**config.mk**
```make
export PLATFORM = asap7
export DESIGN_NAME = m_wb_uart
export DESIGN_NICKNAME = d
export VERILOG_FILES = /design/src/rtl/m_wb_uart_pkg.sv /design/src/rtl/m_uart_baudcnt.sv /design/src/rtl/m_wb_uart.sv
export SDC_FILE = /design/constraint.sdc
export NUM_CORES = 1
export LEC_CHECK = 0
export ABC_AREA = 1
export BUFFER_PORTS_ARGS = -buffer_cell BUFx2_ASAP7_75t_R
export CAP_MARGIN = 25
export CORE_MARGIN = 1.2
export CORE_UTILIZATION = 40
export CORNER = TC
export CTS_BUF_LIST = BUFx4_ASAP7_75t_R
export CTS_CLUSTER_DIAMETER = 15
export CTS_CLUSTER_SIZE = 10
export DETAILED_ROUTE_END_ITERATION = 8
export PLACE_DENSITY = 0.62
export REMOVE_ABC_BUFFERS = 1
export SLEW_MARGIN = 20
export SYNTH_ARGS = -nofsm -noshare
export SYNTH_HDL_FRONTEND = slang
export SYNTH_SLANG_ARGS = --single-unit
```
**constraint.sdc**
```tcl
# times in ps, capacitances in fF
create_clock -name CLK_I -period 410 [get_ports CLK_I]
set_clock_uncertainty 5 [all_clocks]
set_input_delay 41 -clock CLK_I [delete_from_list [all_inputs] [get_ports CLK_I]]
set_output_delay 41 -clock CLK_I [all_outputs]
set_load 5 [all_outputs]
```
**src/rtl/m_wb_uart_pkg.sv**
```systemverilog
// Shared definitions for the Wishbone UART: register word offsets, STATUS bit
// positions, default divisor and FSM state encodings.
package m_wb_uart_pkg;

    localparam logic [1:0] ADR_DATA   = 2'd0;
    localparam logic [1:0] ADR_STATUS = 2'd1;
    localparam logic [1:0] ADR_DIV    = 2'd2;
    localparam logic [1:0] ADR_RSVD   = 2'd3;

    localparam int ST_TXBUSY  = 0;
    localparam int ST_RXVALID = 1;
    localparam int ST_OVERRUN = 2;
    localparam int ST_FERR    = 3;

    localparam int UART_DIVISOR_DEFAULT = 104;

    typedef enum logic [1:0] {TX_IDLE, TX_START, TX_DATA, TX_STOP} tx_state_e;
    typedef enum logic [1:0] {RX_IDLE, RX_START, RX_DATA, RX_STOP} rx_state_e;

endpackage

```
**src/rtl/m_uart_baudcnt.sv**
```systemverilog
// Down-counter pacing one bit period; tick_o marks count 0 and the counter
// reloads from div_i there, so a changed divisor takes effect at the next bit.
module m_uart_baudcnt #(
    parameter int DIVWIDTH = 16
) (
    input  logic                clk_i,
    input  logic                rst_ni,
    input  logic                load_i,
    input  logic [DIVWIDTH-1:0] load_val_i,
    input  logic [DIVWIDTH-1:0] div_i,
    output logic                tick_o
);

    logic [DIVWIDTH-1:0] cnt_q, cnt_d;

    assign tick_o = (cnt_q == '0);

    always_comb begin
        cnt_d = cnt_q - DIVWIDTH'(1);
        if (load_i) begin
            cnt_d = load_val_i;
        end else if (tick_o) begin
            cnt_d = div_i - DIVWIDTH'(1);
        end
    end

    always_ff @(posedge clk_i or negedge rst_ni) begin
        if (!rst_ni) begin
            cnt_q <= '0;
        end else begin
            cnt_q <= cnt_d;
        end
    end

endmodule

```
**src/rtl/m_wb_uart.sv**
```systemverilog
// Wishbone-classic responder with an 8N1 UART (TX + RX) for midgetv: DATA,
// STATUS and DIV registers replace bit-banging of usartTX / sampling of usartRX.
module m_wb_uart
    import m_wb_uart_pkg::*;
#(
    parameter int DIVISOR_DEFAULT = UART_DIVISOR_DEFAULT,
    parameter int DIVWIDTH        = 16
) (
    input  logic        CLK_I,
    input  logic        RSTn_I,
    input  logic        CYC_I,
    input  logic        STB_I,
    input  logic        WE_I,
    input  logic [1:0]  ADR_I,
    input  logic [31:0] DAT_I,
    output logic [31:0] DAT_O,
    output logic        ACK_O,
    input  logic        usartRX,
    output logic        usartTX
);

    logic                ack_q, ack_d;
    logic [31:0]         dat_q, dat_d, rdata;
    logic [DIVWIDTH-1:0] div_q, div_d, div_eff;
    logic                access, data_wr, data_rd, status_wr, div_wr;
    logic                unused_dat;

    tx_state_e           tx_state_q, tx_state_d;
    logic [7:0]          tx_shift_q, tx_shift_d;
    logic [2:0]          tx_bit_q, tx_bit_d;
    logic                tx_q, tx_d, tx_load, tx_tick, txbusy;

    rx_state_e           rx_state_q, rx_state_d;
    logic                rx_s1_q, rx_s2_q, rx_prev_q;
    logic [7:0]          rx_shift_q, rx_shift_d, rxbyte_q, rxbyte_d;
    logic [2:0]          rx_bit_q, rx_bit_d;
    logic                rxvalid_q, rxvalid_d, overrun_q, overrun_d, ferr_q, ferr_d;
    logic                rx_load, rx_tick, rx_done;

    assign unused_dat = ^DAT_I[31:DIVWIDTH];

    assign access    = CYC_I & STB_I & ~ack_q;
    assign data_wr   = access &  WE_I & (ADR_I == ADR_DATA);
    assign data_rd   = access & ~WE_I & (ADR_I == ADR_DATA);
    assign status_wr = access &  WE_I & (ADR_I == ADR_STATUS);
    assign div_wr    = access &  WE_I & (ADR_I == ADR_DIV);

    // Divisors below 2 would leave no room for a half-bit start wait.
    assign div_eff = (div_q < DIVWIDTH'(2)) ? DIVWIDTH'(2) : div_q;
    assign txbusy  = (tx_state_q != TX_IDLE);

    always_comb begin
        rdata = '0;
        case (ADR_I)
            ADR_DATA:   rdata[7:0]          = rxbyte_q;
            ADR_STATUS: rdata[3:0]          = {ferr_q, overrun_q, rxvalid_q, txbusy};
            ADR_DIV:    rdata[DIVWIDTH-1:0] = div_q;
            default:    rdata = '0;
        endcase
    end

    assign ack_d = access;
    assign dat_d = (access & ~WE_I) ? rdata : '0;
    assign div_d = div_wr ? DAT_I[DIVWIDTH-1:0] : div_q;

    m_uart_baudcnt #(.DIVWIDTH(DIVWIDTH)) u_tx_baud (
        .clk_i      (CLK_I),
        .rst_ni     (RSTn_I),
        .load_i     (tx_load),
        .load_val_i (div_eff - DIVWIDTH'(1)),
        .div_i      (div_eff),
        .tick_o     (tx_tick)
    );

    always_comb begin
        tx_state_d = tx_state_q;
        tx_shift_d = tx_shift_q;
        tx_bit_d   = tx_bit_q;
        tx_d       = tx_q;
        tx_load    = 1'b0;
        case (tx_state_q)
            TX_IDLE: begin
                if (data_wr) begin
                    tx_load    = 1'b1;
                    tx_shift_d = DAT_I[7:0];
                    tx_d       = 1'b0;
                    tx_state_d = TX_START;
                end
            end
            TX_START: begin
                if (tx_tick) begin
                    tx_d       = tx_shift_q[0];
                    tx_shift_d = {1'b1, tx_shift_q[7:1]};
                    tx_bit_d   = 3'd0;
                    tx_state_d = TX_DATA;
                end
            end
            TX_DATA: begin
                if (tx_tick) begin
                    if (tx_bit_q == 3'd7) begin
                        tx_d       = 1'b1;
                        tx_state_d = TX_STOP;
                    end else begin
                        tx_d       = tx_shift_q[0];
                        tx_shift_d = {1'b1, tx_shift_q[7:1]};
                        tx_bit_d   = tx_bit_q + 3'd1;
                    end
                end
            end
            TX_STOP: begin
                if (tx_tick) tx_state_d = TX_IDLE;
            end
            default: tx_state_d = TX_IDLE;
        endcase
    end

    // RX start wait is half a bit so later samples land mid-bit.
    m_uart_baudcnt #(.DIVWIDTH(DIVWIDTH)) u_rx_baud (
        .clk_i      (CLK_I),
        .rst_ni     (RSTn_I),
        .load_i     (rx_load),
        .load_val_i ((div_eff >> 1) - DIVWIDTH'(1)),
        .div_i      (div_eff),
        .tick_o     (rx_tick)
    );

    always_comb begin
        rx_state_d = rx_state_q;
        rx_shift_d = rx_shift_q;
        rx_bit_d   = rx_bit_q;
        rx_load    = 1'b0;
        rx_done    = 1'b0;
        case (rx_state_q)
            RX_IDLE: begin
                if (rx_prev_q && !rx_s2_q) begin
                    rx_load    = 1'b1;
                    rx_state_d = RX_START;
                end
            end
            RX_START: begin
                if (rx_tick) begin
                    rx_bit_d   = 3'd0;
                    rx_state_d = rx_s2_q ? RX_IDLE : RX_DATA;
                end
            end
            RX_DATA: begin
                if (rx_tick) begin
                    rx_shift_d = {rx_s2_q, rx_shift_q[7:1]};
                    rx_bit_d   = rx_bit_q + 3'd1;
                    if (rx_bit_q == 3'd7) rx_state_d = RX_STOP;
                end
            end
            RX_STOP: begin
                if (rx_tick) begin
                    rx_done    = 1'b1;
                    rx_state_d = RX_IDLE;
                end
            end
            default: rx_state_d = RX_IDLE;
        endcase
    end

    // A read coinciding with completion returns the old byte and keeps rxvalid set.
    always_comb begin
        rxbyte_d  = rxbyte_q;
        rxvalid_d = rxvalid_q;
        overrun_d = overrun_q;
        ferr_d    = ferr_q;
        if (data_rd) rxvalid_d = 1'b0;
        if (status_wr) begin
            if (DAT_I[ST_OVERRUN]) overrun_d = 1'b0;
            if (DAT_I[ST_FERR])    ferr_d    = 1'b0;
        end
        if (rx_done) begin
            if (!rx_s2_q) ferr_d = 1'b1;
            if (rxvalid_q && !data_rd) begin
                overrun_d = 1'b1;
            end else begin
                rxbyte_d  = rx_shift_q;
                rxvalid_d = 1'b1;
            end
        end
    end

    always_ff @(posedge CLK_I or negedge RSTn_I) begin
        if (!RSTn_I) begin
            ack_q      <= 1'b0;
            dat_q      <= '0;
            div_q      <= DIVWIDTH'(DIVISOR_DEFAULT);
            tx_state_q <= TX_IDLE;
            tx_shift_q <= '0;
            tx_bit_q   <= '0;
            tx_q       <= 1'b1;
            rx_s1_q    <= 1'b1;
            rx_s2_q    <= 1'b1;
            rx_prev_q  <= 1'b1;
            rx_state_q <= RX_IDLE;
            rx_shift_q <= '0;
            rx_bit_q   <= '0;
            rxbyte_q   <= '0;
            rxvalid_q  <= 1'b0;
            overrun_q  <= 1'b0;
            ferr_q     <= 1'b0;
        end else begin
            ack_q      <= ack_d;
            dat_q      <= dat_d;
            div_q      <= div_d;
            tx_state_q <= tx_state_d;
            tx_shift_q <= tx_shift_d;
            tx_bit_q   <= tx_bit_d;
            tx_q       <= tx_d;
            rx_s1_q    <= usartRX;
            rx_s2_q    <= rx_s1_q;
            rx_prev_q  <= rx_s2_q;
            rx_state_q <= rx_state_d;
            rx_shift_q <= rx_shift_d;
            rx_bit_q   <= rx_bit_d;
            rxbyte_q   <= rxbyte_d;
            rxvalid_q  <= rxvalid_d;
            overrun_q  <= overrun_d;
            ferr_q     <= ferr_d;
        end
    end

    assign ACK_O   = ack_q;
    assign DAT_O   = dat_q;
    assign usartTX = tx_q;

endmodule

```
**asap7_excerpts/config.mk**
```make
# Excerpt of asap7/config.mk
# The design's config.mk overrides what is set with ?=.
export DONT_USE_CELLS          = *x1p*_ASAP7* *xp*_ASAP7*
export DONT_USE_CELLS          += SDF* ICG*
export MIN_ROUTING_LAYER       ?= M2
export MIN_CLK_ROUTING_LAYER   ?= M4
export MAX_ROUTING_LAYER       ?= M7
```
**asap7_excerpts/tech.lef**
```lef
# Excerpt of asap7/lef/asap7_tech_1x_201209.lef
LAYER M2
  TYPE ROUTING ;
  DIRECTION HORIZONTAL ;
  WIDTH 0.018 ;
  PITCH 0.045 0.036 ;
END M2
LAYER M3
  TYPE ROUTING ;
  DIRECTION VERTICAL ;
  PITCH 0.036 ;
  WIDTH 0.018 ;
END M3
LAYER M4
  TYPE ROUTING ;
  DIRECTION HORIZONTAL ;
  PITCH 0.048 ;
  WIDTH 0.024 ;
END M4
LAYER M5
  TYPE ROUTING ;
  DIRECTION VERTICAL ;
  PITCH 0.048 ;
  WIDTH 0.024 ;
END M5
LAYER M6
  TYPE ROUTING ;
  DIRECTION HORIZONTAL ;
  PITCH 0.064 ;
  WIDTH 0.032 ;
END M6
LAYER M7
  TYPE ROUTING ;
  DIRECTION VERTICAL ;
  PITCH 0.064 ;
  WIDTH 0.032 ;
  TYPE ROUTING ;
  DIRECTION VERTICAL ;
END M7
# Excerpt of asap7/lef/asap7sc7p5t_28_R_1x_220121a.lef
SITE asap7sc7p5t
  CLASS CORE ;
  SIZE 0.054 BY 0.270 ;
END asap7sc7p5t
```
**asap7_excerpts/setRC.tcl**
```tcl
# Excerpt of asap7/setRC.tcl
# Resistance in kohm and capacitance in fF, per um of wire. Final timing uses extracted values instead.
set_layer_rc -layer M2 -resistance 4.62311E-02 -capacitance 1.84542E-01
set_layer_rc -layer M3 -resistance 3.63251E-02 -capacitance 1.53955E-01
set_layer_rc -layer M4 -resistance 2.03083E-02 -capacitance 1.89434E-01
set_layer_rc -layer M5 -resistance 1.93005E-02 -capacitance 1.71593E-01
set_layer_rc -layer M6 -resistance 1.18619E-02 -capacitance 1.76146E-01
set_layer_rc -layer M7 -resistance 1.25311E-02 -capacitance 1.47030E-01
set_wire_rc -signal -resistance 3.23151E-02 -capacitance 1.73323E-01
set_wire_rc -clock -resistance 5.13971E-02 -capacitance 1.44549E-01
```
**asap7_excerpts/cells.lib**
```liberty
/* An excerpt, not the whole library; the values are those that the flow read. It holds, for a
   selection of cell families, the type with the most instances after synthesis (run 1). It also
   covers part of the worst setup path after synthesis (run 1). Delay tables are given for some arcs
   of that path, cut to the rows and columns near its slews and loads. The other tables are samples,
   cut to their first index points. All files have the units and conditions of the first. Other
   cells, attributes and tables are omitted. */
/* asap7/lib/NLDM/asap7sc7p5t_AO_RVT_TT_nldm_211120.lib.gz */
library (asap7sc7p5t_AO_RVT_TT_nldm_211120) {
  delay_model : table_lookup;
  capacitive_load_unit (1,ff);
  leakage_power_unit : "1pW";
  time_unit : "1ps";
  voltage_unit : "1V";
  input_threshold_pct_fall : 50;
  input_threshold_pct_rise : 50;
  nom_temperature : 25;
  nom_voltage : 0.7;
  output_threshold_pct_fall : 50;
  output_threshold_pct_rise : 50;
  slew_lower_threshold_pct_fall : 10;
  slew_lower_threshold_pct_rise : 10;
  slew_upper_threshold_pct_fall : 90;
  slew_upper_threshold_pct_rise : 90;
  operating_conditions (PVT_0P7V_25C) {
    process : 1;
    temperature : 25;
    voltage : 0.7;
  }
  cell (AO21x1_ASAP7_75t_R) {
    area : 0.08748;
    leakage_power () {
      value : 121.333;
    }
    pin (Y) {
      direction : output;
      function : "(A1 * A2) + (B)";
    }
    pin (A1) {
      direction : input;
      capacitance : 0.556025;
    }
    pin (A2) {
      direction : input;
      capacitance : 0.57002;
    }
    pin (B) {
      direction : input;
      capacitance : 0.570737;
    }
  }
}
/* asap7/lib/NLDM/asap7sc7p5t_INVBUF_RVT_TT_nldm_220122.lib.gz */
library (asap7sc7p5t_INVBUF_RVT_TT_nldm_211120) {
  cell (INVx1_ASAP7_75t_R) {
    area : 0.04374;
    leakage_power () {
      value : 51.1588;
    }
    pin (Y) {
      direction : output;
      function : "!A";
    }
    pin (A) {
      direction : input;
      capacitance : 0.619928;
    }
  }
}
/* asap7/lib/NLDM/asap7sc7p5t_OA_RVT_TT_nldm_211120.lib.gz */
library (asap7sc7p5t_OA_RVT_TT_nldm_211120) {
  lu_table_template (delay_template_7x7_x1) {
    variable_1 : input_net_transition;
    variable_2 : total_output_net_capacitance;
  }
  cell (OAI21x1_ASAP7_75t_R) {
    area : 0.11664;
    pin (Y) {
      direction : output;
      function : "(!A1 * !A2) + (!B)";
      timing () {
        related_pin : "A2";
        timing_sense : negative_unate;
        timing_type : combinational;
        cell_rise (delay_template_7x7_x1) {
          index_1 ("10, 20");
          index_2 ("0.72, 1.44");
          values ( \
            "11.6909, 14.5349", \
            "14.1583, 17.2087" \
          );
        }
      }
    }
    pin (A1) {
      direction : input;
      capacitance : 1.1124;
    }
    pin (A2) {
      direction : input;
      capacitance : 0.952497;
    }
    pin (B) {
      direction : input;
      capacitance : 1.25069;
    }
  }
}
/* asap7/lib/NLDM/asap7sc7p5t_SEQ_RVT_TT_nldm_220123.lib */
library (asap7sc7p5t_SEQ_RVT_TT_nldm_220123) {
  lu_table_template (delay_template_7x7) {
    variable_1 : input_net_transition;
    variable_2 : total_output_net_capacitance;
  }
  power_lut_template (passive_power_template_7x1) {
    variable_1 : input_transition_time;
  }
  cell (DFFASRHQNx1_ASAP7_75t_R) {
    area : 0.37908;
    leakage_power () {
      value : 288.555;
    }
    pin (QN) {
      direction : output;
      function : "IQN";
      timing () {
        related_pin : "CLK";
        timing_sense : non_unate;
        timing_type : rising_edge;
        cell_fall (delay_template_7x7) {
          index_1 ("5, 10, 20");
          index_2 ("2.88, 5.76");
          values ( \
            "67.2161, 80.6453", \
            "68.9454, 82.3745", \
            "72.3062, 85.7377" \
          );
        }
      }
    }
    pin (CLK) {
      direction : input;
      capacitance : 0.462899;
      internal_power () {
        when : "(!D * !RESETN * !SETN * !QN)";
        rise_power (passive_power_template_7x1) {
          index_1 ("5, 10, 20");
          values ( \
            "0.267014, 0.264108, 0.259228" \
          );
        }
      }
    }
    pin (D) {
      direction : input;
      capacitance : 0.561679;
    }
    pin (RESETN) {
      direction : input;
      capacitance : 0.73979;
    }
    pin (SETN) {
      direction : input;
      capacitance : 1.07945;
    }
    ff (IQN,IQNN) {
      clear : "!SETN";
      clocked_on : "CLK";
      next_state : "!D";
      preset : "!RESETN";
    }
  }
}
/* asap7/lib/NLDM/asap7sc7p5t_SIMPLE_RVT_TT_nldm_211120.lib.gz */
library (asap7sc7p5t_SIMPLE_RVT_TT_nldm_211120) {
  lu_table_template (delay_template_7x7_x1) {
    variable_1 : input_net_transition;
    variable_2 : total_output_net_capacitance;
  }
  cell (AND2x4_ASAP7_75t_R) {
    area : 0.1458;
    pin (Y) {
      direction : output;
      function : "(A * B)";
      timing () {
        related_pin : "B";
        timing_sense : positive_unate;
        timing_type : combinational;
        cell_fall (delay_template_7x7_x1) {
          index_1 ("20, 40");
          index_2 ("2.88, 5.76");
          values ( \
            "23.5853, 26.6441", \
            "29.9107, 33.0329" \
          );
        }
      }
    }
    pin (A) {
      direction : input;
      capacitance : 1.02282;
    }
    pin (B) {
      direction : input;
      capacitance : 0.986417;
    }
  }
  cell (NAND2x1_ASAP7_75t_R) {
    area : 0.08748;
    leakage_power () {
      value : 91.2355;
    }
    pin (Y) {
      direction : output;
      function : "(!A) + (!B)";
    }
    pin (A) {
      direction : input;
      capacitance : 0.990183;
    }
    pin (B) {
      direction : input;
      capacitance : 0.990331;
    }
  }
  cell (NAND2x2_ASAP7_75t_R) {
    area : 0.1458;
    pin (Y) {
      direction : output;
      function : "(!A) + (!B)";
      timing () {
        related_pin : "B";
        timing_sense : negative_unate;
        timing_type : combinational;
        cell_rise (delay_template_7x7_x1) {
          index_1 ("5, 10, 20, 40, 80, 160");
          index_2 ("1.44, 2.88, 5.76, 11.52");
          values ( \
            "8.55846, 11.6375, 17.5814, 29.141", \
            "10.295, 13.3457, 19.2224, 30.8196", \
            "13.4508, 16.9193, 22.8014, 34.3481", \
            "17.9853, 22.6464, 30.0821, 42.0118", \
            "24.4276, 30.8978, 40.9095, 56.0028", \
            "33.6499, 42.5444, 56.2274, 77.4247" \
          );
        }
      }
    }
    pin (A) {
      direction : input;
      capacitance : 1.92205;
    }
    pin (B) {
      direction : input;
      capacitance : 2.03952;
    }
  }
  cell (NOR2x1_ASAP7_75t_R) {
    area : 0.08748;
    leakage_power () {
      value : 82.0628;
    }
    pin (Y) {
      direction : output;
      function : "(!A * !B)";
    }
    pin (A) {
      direction : input;
      capacitance : 1.00136;
    }
    pin (B) {
      direction : input;
      capacitance : 1.01718;
    }
  }
  cell (NOR2x2_ASAP7_75t_R) {
    area : 0.1458;
    pin (Y) {
      direction : output;
      function : "(!A * !B)";
      timing () {
        related_pin : "A";
        timing_sense : negative_unate;
        timing_type : combinational;
        cell_fall (delay_template_7x7_x1) {
          index_1 ("20, 40, 80, 160");
          index_2 ("1.44, 2.88");
          values ( \
            "13.5865, 16.426", \
            "18.053, 21.9103", \
            "24.284, 29.2631", \
            "32.8852, 39.7277" \
          );
        }
      }
    }
    pin (A) {
      direction : input;
      capacitance : 1.93079;
    }
    pin (B) {
      direction : input;
      capacitance : 2.05083;
    }
  }
  cell (NOR3x2_ASAP7_75t_R) {
    area : 0.2916;
    pin (Y) {
      direction : output;
      function : "(!A * !B * !C)";
      timing () {
        related_pin : "A";
        timing_sense : negative_unate;
        timing_type : combinational;
        cell_fall (delay_template_7x7_x1) {
          index_1 ("20, 40");
          index_2 ("1.44, 2.88, 5.76");
          values ( \
            "13.3679, 16.4312, 21.3697", \
            "17.2915, 21.3755, 27.9257" \
          );
        }
      }
    }
    pin (A) {
      direction : input;
      capacitance : 2.66285;
    }
    pin (B) {
      direction : input;
      capacitance : 2.60414;
    }
    pin (C) {
      direction : input;
      capacitance : 2.40228;
    }
  }
}
```
Yosys cells after proc, flatten, opt, wreduce, memory -nomap -nowiden
Cells that the tools add are included.

storage, ports and cells
  logic and storage cells = 135
  output and inout bits = 34
  register bits = 106
  memory bits (writable) = 0
  latch bits = 0
  memories kept = 0
  ROM bits = 0

cells by class
  order comparisons = 1
  bitwise gates (word level) = 11
  equal/unequal tests = 21
  multiplexer cells = 56
  divide/modulo/power cells = 0
  shift-type cells = 0
  reductions and logical operators = 21
  $add $sub $neg = 6
  $mul = 0

operator list
  operator                                             count
  2-to-1 mux 16 bit                                    6
  subtractor 16 x 1 -> 16 bit, second input constant   3
  2-to-1 mux 8 bit                                     5
  logical NOT 16 bit                                   2
  case mux 8 bit (3 select lines)                      1
  2-to-1 mux 2 bit                                     11
  != test 2 bit, second input constant                 11
  2-to-1 mux 1 bit                                     21
  < comparator 16 x 2 -> 1 bit, second input constant  1
  case mux 2 bit (4 select lines)                      2
  subtractor 15 x 1 -> 16 bit, second input constant   1
  2-to-1 mux 3 bit                                     5
  AND reduction 5 bit                                  3
  case mux 3 bit (2 select lines)                      2
  case mux 4 bit (3 select lines)                      1
  equality test 2 bit, second input constant           5
  AND 1 bit                                            8
  case mux 4 bit (2 select lines)                      1
  AND reduction 4 bit                                  2
  adder 3 x 1 -> 3 bit, second input constant          2
  equality test 2 x 1 -> 1 bit, second input constant  3
  equality test 3 bit, second input constant           2
  logical NOT 2 bit                                    3
  nonzero test 2 bit                                   3
  7 further kinds                                      12

Depth between registers and ports, before layout
Gate-level depths: netlist (run 1).

  word-level depth = 8
  depth in mapped cells = 11
  gate-level depth less buffers = 11

Modules after synthesis
Synthesis (run 1) repeated with hierarchy kept, for this count alone.

unflattened totals
  cell total of the unflattened synthesis = 825
  area, all modules = 107.265 um^2

by module, submodules not included
  module          cells each  instances  area an instance (um^2)  seq. area each (um^2)
  m_wb_uart       481         1          65.129                   28.052
  m_uart_baudcnt  172         2          21.068                   6.065

Worst setup path before layout (run 1)
OpenSTA, ideal clock, no wires.

  path type = register -> register
  start point = reg u_rx_baud.cnt_q[0]
  end point = reg u_rx_baud.cnt_q[14]
  cell stages (with the launch flop) = 11
  data arrival time = 315.9 ps
  slack = 64.4 ps
  required time = 380.3 ps
  library setup time = 24.7 ps
  cell sequence = DFFASRHQNx1 -> NAND2x2 -> NOR2x2 -> NAND3x2 -> NOR3x2 -> NAND3x2 -> NOR2x2 -> AND2x4 -> NAND2x2 -> NOR2x2 -> OAI21x1

between the ends
  longest elaborated chain between the ends = 3
  elaborated cells between the ends (all ways) = 4
  those cells by class = 1 x add/sub; 2 x mux; 1 x reduce/logical

ends and longest elaborated chain
  item                                                                      line                                        text
  start: declaration                                                        m_uart_baudcnt.sv:14                        logic [DIVWIDTH-1:0] cnt_q, cnt_d;
  start signal: assignment                                                  m_uart_baudcnt.sv:31                        cnt_q <= cnt_d;
  subtractor 16 x 1 -> 16 bit / logical NOT 16 bit (equally long branches)  m_uart_baudcnt.sv:19, m_uart_baudcnt.sv:16
  2-to-1 mux 16 bit (*)                                                     m_uart_baudcnt.sv:22                        end else if (tick_o) begin
  2-to-1 mux 16 bit (*)                                                     m_uart_baudcnt.sv:20                        if (load_i) begin
  via u_rx_baud.cnt_d[14]                                                   m_uart_baudcnt.sv:14

Mark *: on every way through the listed nets, which the timed path passes. The rest lies on a longest branch.
A chain may end at the register's enable or synchronous reset.

Worst setup path in the final report (run 1)
  start point = reg u_tx_baud.cnt_q[0]
  end point = reg u_tx_baud.cnt_q[8]

between the ends
  longest elaborated chain between the ends = 3
  elaborated cells between the ends (all ways) = 4
  those cells by class = 1 x add/sub; 2 x mux; 1 x reduce/logical

ends and longest elaborated chain
  item                                                                      line
  start: declaration                                                        m_uart_baudcnt.sv:14
  start signal: assignment                                                  m_uart_baudcnt.sv:31
  subtractor 16 x 1 -> 16 bit / logical NOT 16 bit (equally long branches)  m_uart_baudcnt.sv:19, m_uart_baudcnt.sv:16
  2-to-1 mux 16 bit (*)                                                     m_uart_baudcnt.sv:22
  2-to-1 mux 16 bit (*)                                                     m_uart_baudcnt.sv:20
  via u_tx_baud.cnt_d[8]                                                    m_uart_baudcnt.sv:14

Marks and branches as above.

Use of the excerpt's cells after synthesis (run 1)
cells by type
  cell              count  area (um^2)
  DFFASRHQNx1       106    40.182
  INVx1             90     3.937
  AO21x1            84     7.348
  NAND2x1           66     5.774
  NOR2x1            63     5.511
  OAI21x1           58     6.765
  NOR2x2            6      0.875
  NAND2x2           5      0.729
  NOR3x2            3      0.875
  AND2x4            1      0.146
  other types (22)  192    21.112
  total             674    93.254

Worst setup path after synthesis (run 1), arc by arc
OpenSTA, ideal clock, no wires.

start of the path
  path type = register -> register
  clock arrival at the launching flip-flop = 0.0 ps

arcs
  cell         pins       edge in and out  input transition (ps)  load capacitance (fF)  cell delay (ps)  arrival at the output (ps)
  DFFASRHQNx1  CLK -> QN  rise -> fall     0.0                    3.47                   68.3             68.3
  NAND2x2      B -> Y     fall -> rise     41.9                   2.58                   22.0             90.3
  NOR2x2       B -> Y     rise -> fall     24.6                   7.14                   23.8             114.1
  NAND3x2      B -> Y     fall -> rise     30.1                   4.76                   28.4             142.5
  NOR3x2       A -> Y     rise -> fall     38.5                   4.70                   25.1             167.6
  NAND3x2      A -> Y     fall -> rise     31.1                   6.27                   29.5             197.1
  NOR2x2       B -> Y     rise -> fall     46.1                   5.99                   28.1             225.2
  AND2x4       B -> Y     fall -> fall     33.7                   4.93                   30.1             255.3
  NAND2x2      B -> Y     fall -> rise     13.6                   9.68                   28.4             283.7
  NOR2x2       A -> Y     rise -> fall     55.7                   0.95                   19.0             302.8
  OAI21x1      A2 -> Y    fall -> rise     18.5                   0.56                   13.1             315.9

at the end point
  data arrival time = 315.9 ps
  required time = 380.3 ps
  slack = 64.4 ps

==> impl_metrics.ini, run 1 <==
[sta]
rsz0062_at_grt = no
min_period_over_period_pct = 93.76
hold_viol_final = 0
relSlewSlack_pct = 53.55
setup-violations-final = 0
drv_slew = 0
fmax_mhz = 2601
worst_pin_slew_ps = 148.6
setup_tns_ps = 0
period_minus_slack_ps = 384.4

[routing]
dr.first_iter.drc_count = 125
ant_nets = 0
wl_um = 1673
viasPerCell = 6.333
drt-wirelength-per-cell_um = 1.732
drcViolationCount = 0
via_count = 6118
dr.pass1.iters = 4

[yosys]
yosysWarningCount = 1
yosysTopAreaCell = DFFASRHQNx1
syn_area_um2 = 93.25
netlist.area_leader.share_pct = 43.09
synthCells = 674
synth.distinct_cells = 32
ys_ff_latch = 106
ys_seq_area_share_pct = 43.09
async_reset_ff_share_pct = 100.0
synth.avg_cell_area_um2 = 0.1384
synthTopCellsByArea = DFFASRHQNx1, AO21x1, OAI21x1
ys.flop_type = DFFASRHQNx1

[clock_network]
clockRootBuffer = BUFx4
postCtsHoldBufs = 23
cts_num_sinks = 106
clock_latency_ps = 71
cts_made_buffers = 9
cts_setup_buffers = 0
h-tree-depth = 3
clock_path_buffers = 2
cts_tree = done
clkTransAtPathRegs_ps = 33
cts_resized = 0

[grt]
m3_usage_pct = 13.86
grt.overflow.total = 0
grt_usage_pct = 6.870
grt_pass1_vias = 5638
grt_first_pass_wirelength_um = 2735
busiest_layer = M2
grt_util_m2_pct = 16.28
use_m4_pct = 1.308
grt_max_degree = 32

[pwr]
p_leak_nw = 77.97
vdd_drop_max_uv = 2487
power_density_nw_per_um2 = 7659

[final_layout]
final_cell_mix = DFFASRHQNx1, TIEHIx1, INVx1
fillCellCount = 1229
area_growth_syn_to_layout_pct = 14.93
seq_area_um2 = 40.18
multi_input_area_um2 = 46.35
antenna_cells = 0
postLayoutCoreUtil_pct = 47.56
fin_nets = 891
drive_gt1_share_pct = 22.20
fin_cells = 966

[critical_path]
crit_fanout = 21
crit_end = u_tx_baud.cnt_q[8]
critPathLaunchType = flip-flop
timing.rr.end = u_tx_baud.cnt_q[8]
worstPathArrival_ps = 432
reg2reg_depth = 9
rrSetupSlack_ps = 26
critPathKind = flip-flop to flip-flop
end_kind = flip-flop
crit_start = u_tx_baud.cnt_q[0]
timing.rr.start = u_tx_baud.cnt_q[0]
crit_required_ps = 457

[floorplanning]
dieArea_um2 = 312.2
fp-row-count = 55
die_y_um = 17.67
start_util_pct = 41.38
ioPinCount = 74
core_um2 = 225.3
die_width_um = 17.67

[placement]
port_buffers = 41
globalplace.congestion = 0.5561
hpwl_um = 1289
post-place-cells = 927

[worst_hold_path]
hold_path.class = input port to flip-flop

[run_status]
status = complete, no violations

[flow_run]
cap_viol_max_count = 0
==> flip-flops by register name, indices dropped and copies added (netlist names) <==
register,count
ACK_O,1
rx_bit_q,3
rxbyte_q,8
DAT_O,16
rx_state_q,2
rx_shift_q,8
rxvalid_q,1
u_tx_baud.cnt_q,16
tx_shift_q,8
div_q,16
u_rx_baud.cnt_q,16
rx_s1_q,1
ferr_q,1
usartTX,1
overrun_q,1
rx_prev_q,1
rx_s2_q,1
tx_bit_q,3
tx_state_q,2
==> through the flow <==
step / hold WS [ps] / worst slack, ps / power, mW / area [µm²]
floorplan: 9.332 / 7.886 / 0.6089 / 95.92
global placement: 41.47 / 33.87 / 0.6572 / 103.6
detailed placement: 41.47 / 31.18 / 0.6584 / 103.6
CTS: 2.470 / 26.25 / 0.8255 / 107.2
global route: 1.204 / 8.265 / 0.8557 / 107.2
finish: 4.790 / 25.58 / 0.8208 / 107.2
==> logic make-up (layout without fill, tap and decap cells) <==
kind of cell / Yosys count / count (layout) / synth area share (%)
buf+inv: 124 / 186 / 7.114
other cells: 2 / 122 / 0.09381
xor+xnor: 20 / 20 / 3.440
simple gates: 237 / 237 / 25.86
flops: 106 / 106 / 43.09
compound gates: 185 / 185 / 20.40
==> area by class of cell <==
| class | count | share of cell area (%) |
|---|---|---|
| tie | 122 | 4.979 |
| clock inverter | 7 | 0.8978 |
| tap | 110 | 2.993 |
| multi-input combinational | 442 | 43.25 |
| inverter | 91 | 3.782 |
| timing repair buffer | 79 | 5.754 |
| sequential | 106 | 37.49 |
| clock buffer | 9 | 0.8570 |
==> power by group <==
group	internal [mW]	total [mW]	switching [mW]	leakage, nW
sequential	0.273	0.316	0.0430	17.2
combinational	0.137	0.338	0.201	58.7
clock	0.0515	0.167	0.115	2.04
==> worst min path at each step <==
stage          cells after the start  endpoint  startpoint
2_1_floorplan                      0  div_q[3]      RSTn_I
5_1_grt                            3  DAT_O[2]    ADR_I[1]
3_5_place_dp                       1   rx_s1_q     usartRX
3_3_place_gp                       1   rx_s1_q     usartRX
6_report                           4  div_q[3]    DAT_I[3]
4_1_cts                            4  div_q[3]    DAT_I[3]
==> metal layers <==
metal	routed length, µm	vias to the layer above
M1	-	2389
M2	679	3434
M3	838	245
M4	105	50
M5	49	0
M6	0	0
M7	0	-
==> cells in the mapped netlist (2+ instances only) <==
cell type / n
NAND3x2: 5
OA21x2: 18
AND3x1: 29
NAND2x2: 5
OR3x1: 8
NOR2x2: 6
BUFx2: 29
NOR3x1: 2
BUFx6f: 2
INVx1: 90
AOI211x1: 2
AO32x1: 7
XNOR2x2: 3
AOI21x1: 13
AO21x1: 84
NAND3x1: 12
NAND2x1: 66
AO22x1: 3
OAI21x1: 58
XOR2x2: 17
NOR3x2: 3
NOR2x1: 63
OR2x2: 2
AND2x2: 33
DFFASRHQNx1: 106
BUFx3: 2
==> critical path: stages, from the launching register on <==
cell and delay (ps):
DFFASRHQNx1 88, NAND3x2 35, NOR3x2 27, NAND3x2 25, NOR3x1 35, NAND3x2 35
OAI21x1 28, BUFx6f 34, AO21x1 31, NAND2x1 11
Note: power is estimated with default switching activity, not from simulation.
==> run 2: changes to the inputs <==
--- a/config.mk
+++ b/config.mk
@@ -6,8 +6,9 @@
 export NUM_CORES = 1
 export LEC_CHECK = 0
 export ABC_AREA = 1
-export BUFFER_PORTS_ARGS = -buffer_cell BUFx2_ASAP7_75t_R
 export CAP_MARGIN = 25
+export CELL_PAD_IN_SITES_DETAIL_PLACEMENT = 1
+export CELL_PAD_IN_SITES_GLOBAL_PLACEMENT = 1
 export CORE_MARGIN = 1.2
 export CORE_UTILIZATION = 40
 export CORNER = TC
@@ -15,7 +16,8 @@
 export CTS_CLUSTER_DIAMETER = 15
 export CTS_CLUSTER_SIZE = 10
 export DETAILED_ROUTE_END_ITERATION = 8
-export PLACE_DENSITY = 0.62
+export DONT_BUFFER_PORTS = 1
+export PLACE_DENSITY = 0.69
 export REMOVE_ABC_BUFFERS = 1
 export SLEW_MARGIN = 20
 export SYNTH_ARGS = -nofsm -noshare
==> impl_metrics.ini, run 2 (synthesized netlist as in run 1, its figures left out) <==
[run_status]
status = complete, no violations

[floorplanning]
die_y_um = 17.67
fp-row-count = 55
dieArea_um2 = 312.2
die_width_um = 17.67
ioPinCount = 74
core_um2 = 225.3
start_util_pct = 41.38

[grt]
busiest_layer = M2
use_m4_pct = 1.574
grt_first_pass_wirelength_um = 3090
grt.overflow.total = 0
m3_usage_pct = 15.95
grt_max_degree = 101
grt_util_m2_pct = 18.19
grt_usage_pct = 7.714
grt_pass1_vias = 6112

[final_layout]
multi_input_area_um2 = 46.35
final_cell_mix = DFFASRHQNx1, TIEHIx1, INVx1
drive_gt1_share_pct = 20.62
seq_area_um2 = 40.18
antenna_cells = 0
area_growth_syn_to_layout_pct = 14.24
fillCellCount = 1499
fin_nets = 874

[pwr]
seq_power_share_pct = 38.1
p_leak_nw = 77.40
vdd_drop_max_uv = 2492
combPwrFrac_pct = 41.7
power_density_nw_per_um2 = 7771
intPower_mw = 0.4636
p_switching_mw = 0.3642
switching_share_pct = 44.00
p_clk_share_pct = 20.2
power_mw = 0.8279

[critical_path]
end_kind = flip-flop
cp_common_cell = NAND3x2
critPathKind = flip-flop to flip-flop
cp.buffers_inverters = 1
crit_end = u_tx_baud.cnt_q[8]
rrSetupSlack_ps = 34
critPathLaunchType = flip-flop
path_depth = 9
crit_required_ps = 457
crit_start = u_tx_baud.cnt_q[0]
cpPeakStageDelay_ps = 89
crit_fanout = 21
timing.rr.end = u_tx_baud.cnt_q[8]
worstPathArrival_ps = 423
timing.rr.start = u_tx_baud.cnt_q[0]
crit_chain = NAND3x2 -> NOR3x2 -> NAND3x2 -> NOR3x1 -> NAND3x2 -> OAI21x1 -> BUFx6f -> AO21x1 -> NAND2x1
path_delay_family = simple AND/OR/NAND/NOR gates
reg2reg_depth = 9
cp_slowest_cell = DFFASRHQNx1

[routing]
drcViolationCount = 0
drt-wirelength-per-cell_um = 1.993
ant_nets = 0
wl_m2_um = 761
dr.first_iter.drc_count = 127
viasPerCell = 6.471
wl_m4_um = 129
via_count = 6141
wl_m3_um = 961
wl_um = 1891
dr.pass1.iters = 4

[flow_run]
cap_viol_max_count = 0

[clock_network]
clock_latency_ps = 71
h-tree-depth = 3
cts_made_buffers = 9
clockRootBuffer = BUFx4
clkTransAtPathRegs_ps = 34
cts_tree = done
cts_num_sinks = 106
clock_path_buffers = 2

[sta]
relSlewSlack_pct = 47.59
setup_tns_ps = 0
period_minus_slack_ps = 376.3
min_period_over_period_pct = 91.78
hold_viol_final = 0
setup-violations-final = 0
rsz0062_at_grt = no
worst_pin_slew_ps = 167.7
drv_slew = 0
fmax_mhz = 2657

[placement]
hpwl_um = 1435
port_buffers = 0
globalplace.congestion = 0.5539

[worst_hold_path]
hold_path.class = input port to flip-flop
==> run 2: cell count changes in the layout (fill, tap and decap cells not counted), sizes merged <==
cell     previous run  this run
CKINVDC             1         2
BUF                88        71
INV                97        96
==> run 2: layout make-up <==
| class | count | area share [%] |
|---|---|---|
| tap | 110 | 3.011 |
| timing repair buffer | 62 | 5.009 |
| clock buffer | 9 | 0.8622 |
| inverter | 91 | 3.805 |
| tie | 122 | 5.009 |
| multi-input combinational | 442 | 43.51 |
| clock inverter | 7 | 1.081 |
| sequential | 106 | 37.72 |
==> run 2: power groups by stage <==
stage / logic, mW / clock network [mW] / registers (mW)
6_report: 0.345 / 0.167 / 0.315
5_1_grt: 0.364 / 0.180 / 0.319
3_3_place_gp: 0.326 / 0 / 0.323
2_1_floorplan: 0.286 / 0 / 0.323
4_1_cts: 0.344 / 0.171 / 0.316
3_5_place_dp: 0.331 / 0 / 0.324
==> run 2: worst min path at each step <==
| stage | startpoint | endpoint | depth (start not counted) |
|---|---|---|---|
| final | DAT_I[3] | div_q[3] | 4 |
| after detailed placement | RSTn_I | DAT_O[11] | 0 |
| after CTS | DAT_I[3] | div_q[3] | 4 |
| after global placement | RSTn_I | DAT_O[11] | 0 |
| after global routing | ADR_I[1] | DAT_O[7] | 2 |
| after floorplan | RSTn_I | div_q[3] | 0 |
==> run 2: layer usage <==
| metal | part of all wire, % | vias to the layer above |
|---|---|---|
| M7 | 0 | - |
| M6 | 0 | 0 |
| M5 | 2.1 | 0 |
| M4 | 6.8 | 45 |
| M3 | 51 | 252 |
| M2 | 40 | 3489 |
| M1 | - | 2355 |
==> run 2: worst min-delay path, delay by kind of cell <==
| family | cells | cell delay, ps |
|---|---|---|
| buffers and inverters | 2 | 28 |
| AND/OR/NAND/NOR | 1 | 11 |
| AO/OA/AOI/OAI | 1 | 19 |
==> run 2: what timing repair did <==
action | CTS | global route
hold buffers | 44 | 1
setup buffers | 0 | 3
endpoints found under the hold margin | 136 | 13
endpoints found under the setup margin | 0 | 1
==> run 2: per-stage QoR <==
stage | area [µm²] | instances | worst slack [ps] | util (%) | hold slack, ps
2_1_floorplan | 95.92 | 761 | 7.886 | - | 9.332
3_3_place_gp | 100.3 | 884 | 27.30 | 44.52 | 17.10
3_5_place_dp | 100.3 | 884 | 21.03 | 44.52 | 16.52
4_1_cts | 105.7 | 944 | 18.77 | 46.91 | 2.519
5_1_grt | 106.5 | 949 | 14.09 | 47.28 | 1.615
6_report | 106.5 | 949 | 33.69 | 47.28 | 4.997
==> run 3: changes to the inputs <==
--- a/config.mk
+++ b/config.mk
@@ -17,6 +17,7 @@
 export CTS_CLUSTER_SIZE = 10
 export DETAILED_ROUTE_END_ITERATION = 8
 export DONT_BUFFER_PORTS = 1
+export HOLD_SLACK_MARGIN = 8.0
 export PLACE_DENSITY = 0.69
 export REMOVE_ABC_BUFFERS = 1
 export SLEW_MARGIN = 20
==> impl_metrics.ini, run 3 (synthesized netlist as in run 1, its figures left out) <==
[run_status]
status = complete, no violations

[pwr]
p_clk_share_pct = 20.2
seq_power_share_pct = 38.0
vdd_drop_max_uv = 2341
combPwrFrac_pct = 41.8
power_density_nw_per_um2 = 7731
switching_share_pct = 44.01
p_leak_nw = 78.39
intPower_mw = 0.4650
p_switching_mw = 0.3656

[routing]
dr.first_iter.drc_count = 156
drcViolationCount = 0
wl_um = 1919
dr.pass1.iters = 3
wl_m3_um = 968
wl_m2_um = 775
wl_m4_um = 133
via_count = 6228
viasPerCell = 6.481
drt-wirelength-per-cell_um = 1.997
ant_nets = 0

[sta]
rsz0062_at_grt = no
setup-violations-final = 0
relSlewSlack_pct = 45.36
worst_pin_slew_ps = 174.9
hold_viol_final = 0
drv_slew = 0
setup_tns_ps = 0
min_period_over_period_pct = 91.86
fmax_mhz = 2655
whs_ps = 10.28
period_minus_slack_ps = 376.6

[critical_path]
rrSetupSlack_ps = 33
crit_fanout = 21
worstPathArrival_ps = 424
crit_required_ps = 457
critPathLaunchType = flip-flop
critPathKind = flip-flop to flip-flop
end_kind = flip-flop

[final_layout]
area_growth_syn_to_layout_pct = 15.23
seq_area_um2 = 40.18
multi_input_area_um2 = 46.35
final_cell_mix = DFFASRHQNx1, TIEHIx1, INVx1
fillCellCount = 1512
drive_gt1_share_pct = 21.74
fin_nets = 886
final_cell_area_um2 = 107.5
antenna_cells = 0

[clock_network]
cts_made_buffers = 9
clock_latency_ps = 71
clockRootBuffer = BUFx4
h-tree-depth = 3
cts_num_sinks = 106
cts_tree = done
clock_path_buffers = 2
clkTransAtPathRegs_ps = 34

[grt]
grt_first_pass_wirelength_um = 3111
grt.overflow.total = 0
grt_usage_pct = 7.764
grt_max_degree = 57
grt_pass1_vias = 6190

[flow_run]
cap_viol_max_count = 0

[placement]
port_buffers = 0
globalplace.congestion = 0.5539
dpl_cell_area_um2 = 100.3
hpwl_um = 1435

[floorplanning]
ioPinCount = 74
die_y_um = 17.67
dieArea_um2 = 312.2
core_um2 = 225.3
fp-row-count = 55
die_width_um = 17.67
start_util_pct = 41.38

[worst_hold_path]
hold_path.class = input port to flip-flop
[run 3: changes by cell type in the layout (fill, tap and decap cells not counted), sizes merged]
cell | before | now
BUF | 71 | 83
[run 3: power groups by stage]
stage | Clock [mW] | Combinational, mW | Sequential (mW)
final | 0.168 | 0.347 | 0.315
after global routing | 0.180 | 0.367 | 0.319
after CTS | 0.171 | 0.345 | 0.316
after detailed placement | 0 | 0.331 | 0.324
after global placement | 0 | 0.326 | 0.323
after floorplan | 0 | 0.286 | 0.323
[run 3: layout make-up]
cell class	instances	area share, %
clock inverters	7	1.072
multi-input cells	442	43.13
repair buffers	74	5.821
tie cells	122	4.966
flip-flops and latches	106	37.39
inverters	91	3.772
well taps	110	2.985
clock buffers	9	0.8548
[run 3: final timing paths]
| path | start | endpoint | cells after the start |
|---|---|---|---|
| min in group asynchronous | RSTn_I | rxbyte_q[2] | 4 |
| worst min register to register | rx_s1_q | rx_s2_q | 1 |
| worst max-delay path | u_tx_baud.cnt_q[0] | u_tx_baud.cnt_q[8] | 9 |
| worst min-delay path | DAT_I[2] | overrun_q | 4 |
| worst max register to register | u_tx_baud.cnt_q[0] | u_tx_baud.cnt_q[8] | 9 |
| max in group asynchronous | RSTn_I | tx_bit_q[2] | 7 |
[run 3: repair_timing]
action                                  4_1_cts  5_1_grt
endpoints found under the setup margin        0        1
hold buffers                                 51        5
setup buffers                                 0        3
endpoints found under the hold margin       142        5
[run 3: per-layer routing]
metal | up-vias | share of wire [%] | global-route usage [%]
M7 | - | 0 | 0
M6 | 0 | 0 | 0
M5 | 0 | 2.2 | 1.855
M4 | 44 | 6.9 | 1.549
M3 | 271 | 50 | 16.17
M2 | 3534 | 40 | 18.18
M1 | 2379 | - | -
[run 3: worst max-delay path, stage by stage, from the launching register on]
cell,delay (ps)
DFFASRHQNx1,89
NAND3x2,36
NOR3x2,27
NAND3x2,25
NOR3x1,32
NAND3x2,33
OAI21x1,28
BUFx6f,37
AO21x1,29
NAND2x1,11
[run 3: through the flow]
stage          cells  utilization (%)  worst slack [ps]  total power [mW]
2_1_floorplan    761                -             7.886            0.6089
3_3_place_gp     884            44.52             27.30            0.6488
3_5_place_dp     884            44.52             21.03            0.6548
4_1_cts          951            47.14             18.77            0.8326
5_1_grt          961            47.69             14.09            0.8653
6_report         961            47.69             33.39            0.8307
